--- src/rtl/quad_step_decoder_if.sv ---
// Encoder-side and counter-side signals of the quadrature step decoder.
// The master drives the raw encoder and control inputs; the slave is the decoder.
interface quad_step_decoder_if;
  logic en;
  logic a_in;
  logic b_in;
  logic clr_err;
  logic inc;
  logic dec;
  logic err;
  logic err_sticky;

  modport master (
    output en,
    output a_in,
    output b_in,
    output clr_err,
    input  inc,
    input  dec,
    input  err,
    input  err_sticky
  );

  modport slave (
    input  en,
    input  a_in,
    input  b_in,
    input  clr_err,
    output inc,
    output dec,
    output err,
    output err_sticky
  );
endinterface

--- src/rtl/quad_step_decoder.sv ---
// Quadrature front end: synchronise and de-glitch raw A/B, then decode Gray-code
// steps into single-cycle inc/dec pulses and flag illegal double-channel jumps.
module quad_step_decoder #(
  parameter int SYNC_STAGES = 2,
  parameter int FILT_LEN    = 4,
  parameter int MODE        = 0
) (
  input  logic               clk,
  input  logic               rst_n,
  quad_step_decoder_if.slave bus
);

  localparam int CNT_W    = $clog2(FILT_LEN + 1);
  localparam int INIT_CYC = SYNC_STAGES + FILT_LEN + 1;
  localparam int INIT_W   = $clog2(INIT_CYC + 1);

  typedef enum logic [0:0] {
    S_INIT,
    S_RUN
  } state_t;

  function automatic logic is_fwd(input logic [1:0] p, input logic [1:0] c);
    case ({p, c})
      4'b0001, 4'b0111, 4'b1110, 4'b1000: is_fwd = 1'b1;
      default:                            is_fwd = 1'b0;
    endcase
  endfunction

  function automatic logic is_rev(input logic [1:0] p, input logic [1:0] c);
    case ({p, c})
      4'b0100, 4'b1101, 4'b1011, 4'b0010: is_rev = 1'b1;
      default:                            is_rev = 1'b0;
    endcase
  endfunction

  function automatic logic is_illegal(input logic [1:0] p, input logic [1:0] c);
    is_illegal = ((p ^ c) == 2'b11);
  endfunction

  // Reset: asserted asynchronously, released on a clock edge
  logic [1:0] rst_sync_q;
  logic [1:0] rst_sync_d;
  logic       rst_n_i;

  always_comb begin
    rst_sync_d = {rst_sync_q[0], 1'b1};
  end

  always_ff @(posedge clk or negedge rst_n) begin
    if (!rst_n) begin
      rst_sync_q <= '0;
    end else begin
      rst_sync_q <= rst_sync_d;
    end
  end

  assign rst_n_i = rst_sync_q[1];

  // Synchroniser chain, channel index 1 = A, 0 = B
  logic [1:0]                  raw;
  logic [1:0][SYNC_STAGES-1:0] sync_q;
  logic [1:0][SYNC_STAGES-1:0] sync_d;
  logic [1:0]                  synced;

  assign raw = {bus.a_in, bus.b_in};

  always_comb begin
    for (int ch = 0; ch < 2; ch++) begin
      sync_d[ch] = {sync_q[ch][SYNC_STAGES-2:0], raw[ch]};
      synced[ch] = sync_q[ch][SYNC_STAGES-1];
    end
  end

  // Filter: a new level is accepted only after FILT_LEN consecutive mismatching cycles
  logic [1:0][CNT_W-1:0] fcnt_q;
  logic [1:0][CNT_W-1:0] fcnt_d;
  logic [1:0]            filt_q;
  logic [1:0]            filt_d;

  always_comb begin
    for (int ch = 0; ch < 2; ch++) begin
      filt_d[ch] = filt_q[ch];
      fcnt_d[ch] = '0;
      if (synced[ch] != filt_q[ch]) begin
        if (fcnt_q[ch] == CNT_W'(FILT_LEN - 1)) begin
          filt_d[ch] = synced[ch];
        end else begin
          fcnt_d[ch] = fcnt_q[ch] + CNT_W'(1);
        end
      end
    end
  end

  // Decode FSM: INIT lets the front end settle before any step is believed
  state_t              state_q;
  state_t              state_d;
  logic [INIT_W-1:0]   init_cnt_q;
  logic [INIT_W-1:0]   init_cnt_d;
  logic [1:0]          prev_q;
  logic [1:0]          prev_d;
  logic                inc_q;
  logic                inc_d;
  logic                dec_q;
  logic                dec_d;
  logic                err_q;
  logic                err_d;
  logic                sticky_q;
  logic                sticky_d;

  always_comb begin
    state_d    = state_q;
    init_cnt_d = init_cnt_q;
    prev_d     = filt_q;
    inc_d      = 1'b0;
    dec_d      = 1'b0;
    err_d      = 1'b0;
    sticky_d   = bus.clr_err ? 1'b0 : sticky_q;
    case (state_q)
      S_INIT: begin
        if (init_cnt_q == INIT_W'(INIT_CYC - 1)) begin
          state_d    = S_RUN;
          init_cnt_d = '0;
        end else begin
          init_cnt_d = init_cnt_q + INIT_W'(1);
        end
      end
      S_RUN: begin
        // prev always follows cur, so disabled motion never surfaces on re-enable
        if (bus.en) begin
          if (is_illegal(prev_q, filt_q)) begin
            err_d    = 1'b1;
            sticky_d = 1'b1;
          end else if (MODE == 0) begin
            inc_d = is_fwd(prev_q, filt_q);
            dec_d = is_rev(prev_q, filt_q);
          end else begin
            inc_d = (prev_q == 2'b10) && (filt_q == 2'b00);
            dec_d = (prev_q == 2'b00) && (filt_q == 2'b10);
          end
        end
      end
      default: begin
        state_d = S_INIT;
      end
    endcase
  end

  always_ff @(posedge clk or negedge rst_n_i) begin
    if (!rst_n_i) begin
      sync_q     <= '0;
      fcnt_q     <= '0;
      filt_q     <= '0;
      state_q    <= S_INIT;
      init_cnt_q <= '0;
      prev_q     <= '0;
      inc_q      <= 1'b0;
      dec_q      <= 1'b0;
      err_q      <= 1'b0;
      sticky_q   <= 1'b0;
    end else begin
      sync_q     <= sync_d;
      fcnt_q     <= fcnt_d;
      filt_q     <= filt_d;
      state_q    <= state_d;
      init_cnt_q <= init_cnt_d;
      prev_q     <= prev_d;
      inc_q      <= inc_d;
      dec_q      <= dec_d;
      err_q      <= err_d;
      sticky_q   <= sticky_d;
    end
  end

  assign bus.inc        = inc_q;
  assign bus.dec        = dec_q;
  assign bus.err        = err_q;
  assign bus.err_sticky = sticky_q;

  a_one_pulse: assert property (@(posedge clk) disable iff (!rst_n_i)
    $onehot0({inc_q, dec_q, err_q}));

endmodule

--- src/flat_wrapper.sv ---
// flat-port wrapper written by rule: the top's interface ports become plain ports
module quad_step_decoder_flat 
#(
  parameter int SYNC_STAGES = 2,
  parameter int FILT_LEN    = 4,
  parameter int MODE        = 0
)
  (clk, rst_n, bus_en, bus_a_in, bus_b_in, bus_clr_err, bus_inc, bus_dec, bus_err, bus_err_sticky);
  quad_step_decoder_if bus_i ();
  input  logic clk;
  input  logic rst_n;
  input wire logic [$bits(bus_i.en)-1:0] bus_en;
  input wire logic [$bits(bus_i.a_in)-1:0] bus_a_in;
  input wire logic [$bits(bus_i.b_in)-1:0] bus_b_in;
  input wire logic [$bits(bus_i.clr_err)-1:0] bus_clr_err;
  output wire logic [$bits(bus_i.inc)-1:0] bus_inc;
  output wire logic [$bits(bus_i.dec)-1:0] bus_dec;
  output wire logic [$bits(bus_i.err)-1:0] bus_err;
  output wire logic [$bits(bus_i.err_sticky)-1:0] bus_err_sticky;
  assign bus_i.en = bus_en;
  assign bus_i.a_in = bus_a_in;
  assign bus_i.b_in = bus_b_in;
  assign bus_i.clr_err = bus_clr_err;
  assign bus_inc = bus_i.inc;
  assign bus_dec = bus_i.dec;
  assign bus_err = bus_i.err;
  assign bus_err_sticky = bus_i.err_sticky;
  quad_step_decoder #(.SYNC_STAGES(SYNC_STAGES), .FILT_LEN(FILT_LEN), .MODE(MODE)) u_core (.clk(clk), .rst_n(rst_n), .bus(bus_i));
endmodule
--- config.mk ---
export PLATFORM = asap7
export DESIGN_NAME = quad_step_decoder_flat
export DESIGN_NICKNAME = d
export VERILOG_FILES = /design/src/rtl/quad_step_decoder_if.sv /design/src/rtl/quad_step_decoder.sv /design/src/flat_wrapper.sv
export SDC_FILE = /design/constraint.sdc
export NUM_CORES = 1
export LEC_CHECK = 0
export ABC_AREA = 1
export BUFFER_PORTS_ARGS = -buffer_cell BUFx2_ASAP7_75t_R
export CAP_MARGIN = 20
export CORE_ASPECT_RATIO = 1.4
export CORE_MARGIN = 1.2
export CORE_UTILIZATION = 35
export CORNER = WC
export DETAILED_ROUTE_END_ITERATION = 12
export HOLD_SLACK_MARGIN = 8.0
export PLACE_DENSITY_LB_ADDON = 0.12
export SKIP_LAST_GASP = 1
export SLEW_MARGIN = 20
export SYNTH_ARGS = -nofsm -noshare
export SYNTH_HDL_FRONTEND = slang
export SYNTH_SLANG_ARGS = --single-unit
--- constraint.sdc ---
# times in ps, capacitances in fF
create_clock -name clk -period 260 [get_ports clk]
set_input_delay 52 -clock clk [delete_from_list [all_inputs] [get_ports clk]]
set_output_delay 52 -clock clk [all_outputs]
set_load 1 [all_outputs]
==> results.cfg, run 1 <==
[sta]
rsz0062_at_grt = yes
hold_violations = 0
worst_pin_slew_ps = 98.7
setup_ws_ps = -9.86
clock_skew_ps = 6.54
slew_viol_final = 0
holdWs_ps = 25.6
min_period_over_period_pct = 104
max_clock_freq_mhz = 3710
maxSlewHeadroom_pct = 69.2
fin_crit_ps = 270
setup_viol = 2

[route]
vias_per_cell = 4.17
drc = 0
drtIter0Drc = 15
wire_per_inst_um = 0.899
num_vias = 788
first_pass_iters = 2
antenna_left = 0
wl_um = 170

[clock_network]
cts-root-buf = BUFx2
cts_tree = built
cts_buffer_depth = 2
insertion_delay_ps = 69
htree_levels = 1
clock-sinks = 24
clkTransAtPathRegs_ps = 54
cts_buffers = 3

[synthesis]
synth_xor_xnor_area_share_pct = 7.06
ys_seq_elements = 24
synth-main-ff-cell = DFFASRHQNx1
synth_compound_area_share_pct = 3.94
synth_area_leader_cell = DFFASRHQNx1
synthCells = 84
seq_area_frac_synth_pct = 63.0
yosys-top-cells-area = DFFASRHQNx1, INVx1, XOR2x1, NAND2x1, AND2x2
synth.distinct_cells = 19
yosys_warnings = 1
synth_area_per_cell_sq_um = 0.172
yosys.area_share.simple_pct = 19.5
synthArstFlopShare_pct = 100
synth_top_area_share_pct = 63.0
netlist_area_sq_um = 14.4
synth.most_common_cell = DFFASRHQNx1
synth_comb_area_leader = simple AND/OR/NAND/NOR gates
synthAdderAreaFrac_pct = 0
synthTopCellsByCount = DFFASRHQNx1, INVx1, NAND2x1

[cells_and_area]
syn2layout_area_growth_pct = 32.8
multi_input_area_sq_um = 4.40
instances_no_fill = 189
num-nets-final = 143
regArea_sq_um = 9.10
drive_above_1_share_pct = 30.4
antenna_cells = 0
fillCellCount = 212

[setup_path]
cp.required_ps = 208
r2r_slack_ps = 10
path_max_fanout = 2
path_class = reg -> out
endpoint_kind = output pin
arrival_ps = 218
start_kind = flip-flop

[place]
gp_congestion = 0.454
dp_slack_ps = 0.202
port_buffers = 9
dp_hpwl_um = 132
dp_cells = 174

[outcome]
status = finished with violations
violations = negative setup slack

[pwr]
power_density_nw_per_um2 = 12200
p_leak_nw = 157
peakVddDrop_mv = 4.93

[grt]
grt_pass1_wl_um = 318
grt_pass1_vias = 812
track_usage_pct = 3.21
grt-ovfl-total = 0
grt_max_degree = 23

[floorplan]
coreArea_sq_um = 39.0
fp-row-count = 27
die_area_sq_um = 78.3
dieWidth_um = 7.83
io_pins = 10
die_h_um = 10.0
initial_core_util_pct = 37.1

[min_path]
hold_class = in -> reg

[job]
cap_violations = 0
-- cells by family after synthesis --
family	Yosys count
AND/OR/NAND/NOR	28
flip-flops	24
buffers and inverters	20
XOR/XNOR	6
AO/OA/AOI/OAI	5
other	1
-- critical path, stage by stage (launching register included) --
cell and delay (ps):
DFFASRHQNx1 102, INVx1 20, BUFx3 27
-- routing by layer --
| layer | global-route usage (%) | up-vias | wire length, um |
|---|---|---|---|
| M7 | 0 | - | 0 |
| M1 | - | 317 | - |
| M5 | 1.54 | 0 | 5 |
| M4 | 1.30 | 6 | 12 |
| M3 | 6.50 | 23 | 90 |
| M2 | 6.35 | 442 | 61 |
| M6 | 0 | 0 | 0 |
-- cell usage in the layout (no fill, tap or decap), types with 2 or more instances in the layout --
master	n
AND2x2	5
XNOR2x2	2
AND3x2	3
NOR3x1	2
BUFx2	21
NAND3x1	2
XOR2x1	4
NAND2x1	6
AND3x1	3
INVx1	19
DFFASRHQNx1	24
BUFx3	5
AO21x1	2
TIEHIx1	25
NOR2x1	5
-- stage by stage --
stage	utilization, %	power, W	instance area, sq um	TNS, ps
floorplan	-	0.000176	15.5	0
global placement	46.1	0.000191	18.0	0
detailed placement	46.1	0.000192	18.0	0
CTS	49.0	0.000234	19.1	-24.9
global route	49.2	0.000245	19.2	-73.5
finish	49.2	0.000233	19.2	-10.4
-- where the power goes --
| part | leakage, nW | internal [W] | switching [W] |
|---|---|---|---|
| registers | 52.7 | 0.0000958 | 0.0000152 |
| logic | 101 | 0.0000517 | 0.0000388 |
| clock network | 2.83 | 0.00000938 | 0.0000221 |
| total | 157 | 0.000157 | 0.0000761 |
-- sequential cells by signal, indices dropped and copies added (netlist names) --
register               flops
u_core.bus.err_sticky      1
u_core.init_cnt_q          3
u_core.prev_q              2
u_core.sync_d              2
u_core.bus.dec             1
u_core.rst_sync_q          2
u_core.sync_q              2
u_core.state_q             1
u_core.bus.inc             1
u_core.fcnt_q              6
u_core.bus.err             1
u_core.filt_q              2
-- area by class of cell --
cell class                      instances  area share (%)
Inverter                               20            4.71
Timing Repair Buffer                   24            9.88
Multi-Input combinational cell         39            22.9
Sequential cell                        24            47.4
Tie cell                               25            5.70
Clock buffer                            3            1.14
Tap cell                               54            8.21
-- repair_timing --
action	4_1_cts	5_1_grt
gates resized for setup	4	0
setup buffers	3	1
gates cloned	0	0
endpoints found under the setup margin	7	4
endpoints found under the hold margin	5	0
hold buffers	8	0
-- final timing paths --
check,startpoint,end,cells after the start
worst max-delay path,u_core.bus.err_sticky,bus_err_sticky,2
worst min-delay path,bus_b_in,u_core.sync_d[1],3
worst max register to register,u_core.init_cnt_q[2],u_core.state_q,3
worst min register to register,u_core.sync_d[1],u_core.sync_q[1],1
max in group asynchronous,u_core.rst_sync_q[1],u_core.fcnt_q[1],2
min in group asynchronous,rst_n,u_core.rst_sync_q[0],4
No activity file was read; power rests on OpenSTA's default activity.
==> run 2: changes to the inputs <==
--- a/config.mk
+++ b/config.mk
@@ -13,6 +13,7 @@
 export CORE_UTILIZATION = 35
 export CORNER = WC
 export DETAILED_ROUTE_END_ITERATION = 12
+export GPL_TIMING_DRIVEN = 0
 export HOLD_SLACK_MARGIN = 8.0
 export PLACE_DENSITY_LB_ADDON = 0.12
 export SKIP_LAST_GASP = 1
==> run 2 against run 1 <==
  * Clock-buffer cell count is the same
  * Sequential power is essentially flat
  * Largest cell class unchanged
  * Die area is the same
  * Critical endpoint unchanged
  * Fmax shrank 3.1%
  * Largest power group unchanged
  * Clock power grew 13%
  * Total power shrank 0.25%
  * Sequential share of layout area grew 0.14 points
  * Hold slack lost 6.2 ps
  * Register-to-register slack lost 4 ps
  * Cell area shrank 0.30%
  * The flow still finishes with violations (negative setup slack)
  * Critical path depth is the same
  * Worst setup slack lost 8.7 ps
==> results.cfg, run 2 (synthesized netlist as in run 1, its figures left out) <==
[outcome]
status = finished with violations
violations = negative setup slack

[clock_network]
clkTransAtPathRegs_ps = 62
insertion_delay_ps = 73
cts_tree = built
htree_levels = 1
clock-sinks = 24
cts_buffer_depth = 2
cts-root-buf = BUFx2
cts_buffers = 3

[cells_and_area]
largest_register_ffs = 6
instances_no_fill = 188
reg_top3 = u_core.fcnt_q: 6 flops, u_core.init_cnt_q: 3 flops
layout_commonest_cell = TIEHIx1
drive_above_1_share_pct = 31.3
num-nets-final = 141
most-common-layout-cells = TIEHIx1, DFFASRHQNx1, BUFx2
antenna_cells = 0
top_register = u_core.fcnt_q
syn2layout_area_growth_pct = 32.4

[sta]
setup_viol = 4
clock_skew_ps = 8.79
min_period_over_period_pct = 107
holdWs_ps = 19.3
max_clock_freq_mhz = 3590
slew_viol_final = 0
setup-tns-final_ps = -31.4
setup_ws_ps = -18.6
maxSlewHeadroom_pct = 56.7
fin_crit_ps = 279
worst_pin_slew_ps = 139
rsz0062_at_grt = yes
hold_violations = 0

[setup_path]
path_max_fanout = 2
endpoint_kind = output pin
arrival_ps = 227
cp.required_ps = 208
start_kind = flip-flop
path_class = reg -> out
crit_chain = INVx1 > BUFx3
slowest_stage = DFFASRHQNx1
crit_path_max_incr_delay_ps = 106
r2r_slack_ps = 6

[route]
wl_m2_um = 62
wire_per_inst_um = 0.904
antenna_left = 0
drc = 0
drtIter0Drc = 2
first_pass_iters = 3
wl_um = 170
vias_per_cell = 4.09
wl_m3_um = 88
route.m4.wl_um = 13
num_vias = 768
highest_layer = M5

[place]
dp_hpwl_um = 133
port_buffers = 9
dp_slack_ps = -4.02
gp_congestion = 0.449
dp_cells = 171

[min_path]
hold_class = in -> reg

[floorplan]
fp-row-count = 27
io_pins = 10
die_h_um = 10.0
die_area_sq_um = 78.3
initial_core_util_pct = 37.1
coreArea_sq_um = 39.0
dieWidth_um = 7.83

[pwr]
peakVddDrop_mv = 5.51
p_sw_share_pct = 33.6
p_comb_share_pct = 37.0
pwr-share-clk_pct = 15.2
power_density_nw_per_um2 = 12200
seqPwrFrac_pct = 47.8
power.switching_w = 0.0000782
p_leak_nw = 158
internal-power_w = 0.000154

[grt]
grt-ovfl-total = 0
track_usage_pct = 3.18
grt_max_degree = 23
grt_pass1_wl_um = 316
grt_pass1_vias = 781

[job]
cap_violations = 0
-- run 2: stage by stage --
stage          util (%)  total power, W  area [sq um]
2_1_floorplan         -        0.000176          15.5
3_3_place_gp       45.5        0.000189          17.7
3_5_place_dp       45.5        0.000191          17.7
4_1_cts            48.3        0.000234          18.8
5_1_grt            49.1        0.000245          19.1
6_report           49.1        0.000233          19.1
-- run 2: worst paths after layout --
check,cells after the start,from,endpoint
hold / removal,3,bus_b_in,u_core.sync_d[1]
hold reg to reg,1,u_core.sync_d[1],u_core.sync_q[1]
setup reg to reg,2,u_core.filt_q[1],u_core.bus.inc
min in group asynchronous,4,rst_n,u_core.rst_sync_q[0]
max in group asynchronous,1,u_core.rst_sync_q[1],u_core.prev_q[0]
setup / recovery,2,u_core.bus.err_sticky,bus_err_sticky
-- run 2: per-layer routing --
layer | vias up | global-route usage (%)
M3 | 17 | 6.02
M2 | 430 | 6.57
M4 | 6 | 1.36
M7 | - | 0
M1 | 315 | -
M6 | 0 | 0
M5 | 0 | 1.70
-- run 2: power groups by stage --
stage | sequential (W) | clock (W) | combinational [W]
after floorplan | 0.000115 | 0 | 0.0000615
after global placement | 0.000117 | 0 | 0.0000721
after detailed placement | 0.000117 | 0 | 0.0000737
after CTS | 0.000111 | 0.0000372 | 0.0000851
after global routing | 0.000113 | 0.0000400 | 0.0000919
final | 0.000111 | 0.0000355 | 0.0000860
-- run 2: critical path, delay by kind of cell, from the launching register on --
family / cells / cell delay [ps]
buf+inv: 2 / 48
flops: 1 / 106
-- run 2: repair_timing --
action	CTS	global route
pin swaps	0	3
setup buffers	1	4
resized for setup	4	1
hold buffers	8	0
setup endpoints to repair	8	10
endpoints found under the hold margin	5	0
-- run 2: final cells by class --
class	count	area, sq um
sequential	24	9.10
inverter	20	0.933
tie	25	1.09
tap	54	1.57
clock inverter	1	0.0729
timing repair buffer	22	1.74
multi-input combinational	39	4.40
clock buffer	3	0.219
fill	204	19.8
==> run 3: changes to the inputs <==
--- a/config.mk
+++ b/config.mk
@@ -8,6 +8,8 @@
 export ABC_AREA = 1
 export BUFFER_PORTS_ARGS = -buffer_cell BUFx2_ASAP7_75t_R
 export CAP_MARGIN = 20
+export CELL_PAD_IN_SITES_DETAIL_PLACEMENT = 0
+export CELL_PAD_IN_SITES_GLOBAL_PLACEMENT = 1
 export CORE_ASPECT_RATIO = 1.4
 export CORE_MARGIN = 1.2
 export CORE_UTILIZATION = 35
==> run 3 against run 2 <==
  * The run still ends with negative setup slack unresolved
  * Clock power increased by 23%
  * Cell area increased by 1.1%
  * Routed wire length increased by 10%
  * Sequential share of layout area decreased by 0.50 points
  * Total power increased by 4.8%
  * Critical path type unchanged
  * Critical endpoint unchanged
==> results.cfg, run 3 (synthesized netlist as in run 1, its figures left out) <==
[floorplan]
io_pins = 10
fp-row-count = 27
initial_core_util_pct = 37.1
die_area_sq_um = 78.3
dieWidth_um = 7.83
coreArea_sq_um = 39.0
die_h_um = 10.0

[place]
port_buffers = 9
dp_hpwl_um = 134
place_area_sq_um = 17.7
dp_slack_ps = -2.57
gp_congestion = 0.469

[pwr]
p_leak_nw = 161
p_sw_share_pct = 32.2
peakVddDrop_mv = 4.63
pwr-share-clk_pct = 18.0
power.switching_w = 0.0000784
design_power_total_w = 0.000244
seqPwrFrac_pct = 45.4
internal-power_w = 0.000165
p_comb_share_pct = 36.6
power_density_nw_per_um2 = 12600

[clock_network]
cts_tree = built
cts-root-buf = BUFx2
cts_buffer_depth = 2
cts_buffers = 3
clkTransAtPathRegs_ps = 59
htree_levels = 1
insertion_delay_ps = 72
clock-sinks = 24

[sta]
setup_ws_ps = -13.1
slew_viol_final = 0
maxSlewHeadroom_pct = 53.7
rsz0062_at_grt = yes
max_clock_freq_mhz = 3660
worst_pin_slew_ps = 148
hold_violations = 0
min_period_over_period_pct = 105
holdWs_ps = 21.5
clock_skew_ps = 6.86
fin_crit_ps = 273
setup_viol = 5

[outcome]
violations = negative setup slack
status = finished with violations

[setup_path]
crit_chain = INVx1 > BUFx3
path_class = reg -> out
crit_path_max_incr_delay_ps = 104
slowest_stage = DFFASRHQNx1
r2r_slack_ps = -0.8
crit_start = u_core.bus.err_sticky
start_kind = flip-flop
path_max_fanout = 2
endpoint_kind = output pin
cp.required_ps = 208
r2r_start = u_core.filt_q[1]
arrival_ps = 221

[cells_and_area]
largest_register_ffs = 6
fillCellCount = 218
layout_commonest_cell = TIEHIx1
final_util_pct = 49.6
num-nets-final = 143
antenna_cells = 0
regArea_sq_um = 9.10
multi_input_area_sq_um = 4.42
syn2layout_area_growth_pct = 33.8
top_register = u_core.fcnt_q
drive_above_1_share_pct = 33.1
final_area_sq_um = 19.3
reg_top3 = u_core.fcnt_q: 6 flops, u_core.init_cnt_q: 3 flops
most-common-layout-cells = TIEHIx1, DFFASRHQNx1, BUFx2

[route]
drc = 0
drtIter0Drc = 6
vias_per_cell = 4.26
first_pass_iters = 2
antenna_left = 0
wire_per_inst_um = 0.984
wl_um = 187
num_vias = 809

[grt]
grt_max_degree = 23
grt_pass1_vias = 804
grt-ovfl-total = 0
grt_pass1_wl_um = 337
track_usage_pct = 3.43

[min_path]
min_from = bus_a_in
hold_class = in -> reg

[job]
cap_violations = 0
==> run 3: changes by cell type in the layout (fill, tap and decap cells not counted) <==
cell / delta
BUFx2: +2
AND3x1: -1
AND3x2: +1
BUFx3: +1
BUFx6f: -1
BUFx8: +1
INVx3: -1
==> run 3: worst max-delay path, delay by kind of cell (launching register included) <==
| kind | cells | cell delay (ps) |
|---|---|---|
| DFF | 1 | 104 |
| buffers and inverters | 2 | 46 |
==> run 3: final timing paths <==
kind / cells after the start / end
max: 2 / bus_err_sticky
min: 3 / u_core.sync_d[3]
max reg2reg: 2 / u_core.bus.inc
min reg2reg: 1 / u_core.sync_q[3]
max in group asynchronous: 1 / u_core.filt_q[0]
min in group asynchronous: 4 / u_core.rst_sync_q[1]
==> run 3: area by class of cell <==
cell class / instances / share of cell area [%]
Clock buffer: 4 / 2.04
Inverter: 20 / 4.83
Multi-Input combinational cell: 39 / 22.9
Sequential cell: 24 / 47.1
Tap cell: 54 / 8.14
Tie cell: 25 / 5.66
Timing Repair Buffer: 24 / 9.43
==> run 3: power groups by stage <==
| stage | registers, W | clock network [W] | logic (W) |
|---|---|---|---|
| floorplan | 0.000115 | 0 | 0.0000615 |
| global placement | 0.000117 | 0 | 0.0000725 |
| detailed placement | 0.000117 | 0 | 0.0000737 |
| CTS | 0.000111 | 0.0000458 | 0.0000871 |
| global route | 0.000112 | 0.0000482 | 0.0000948 |
| finish | 0.000111 | 0.0000438 | 0.0000893 |
==> run 3: repair_timing <==
| action | 4_1_cts | 5_1_grt |
|---|---|---|
| resized for setup | 4 | 2 |
| setup buffers | 4 | 3 |
| gates cloned | 0 | 0 |
| hold buffers | 8 | 0 |
| pin swaps | 0 | 0 |
| endpoints found under the setup margin | 8 | 8 |
| hold endpoints to repair | 5 | 0 |
==> run 3: stage by stage <==
stage / TNS [ps] / std cells
after detailed placement: -5.31 / 171
after CTS: -49.9 / 187
after floorplan: 0 / 108
final: -26.7 / 190
after global placement: -7.26 / 171
after global routing: -101 / 190
==> run 3: metal layers <==
| layer | vias to the layer above | track usage, % | wire length, um |
|---|---|---|---|
| M6 | 0 | 0 | 0 |
| M3 | 21 | 7.05 | 99 |
| M1 | 318 | - | - |
| M5 | 0 | 1.91 | 9 |
| M7 | - | 0 | 0 |
| M4 | 8 | 1.25 | 12 |
| M2 | 462 | 6.49 | 66 |
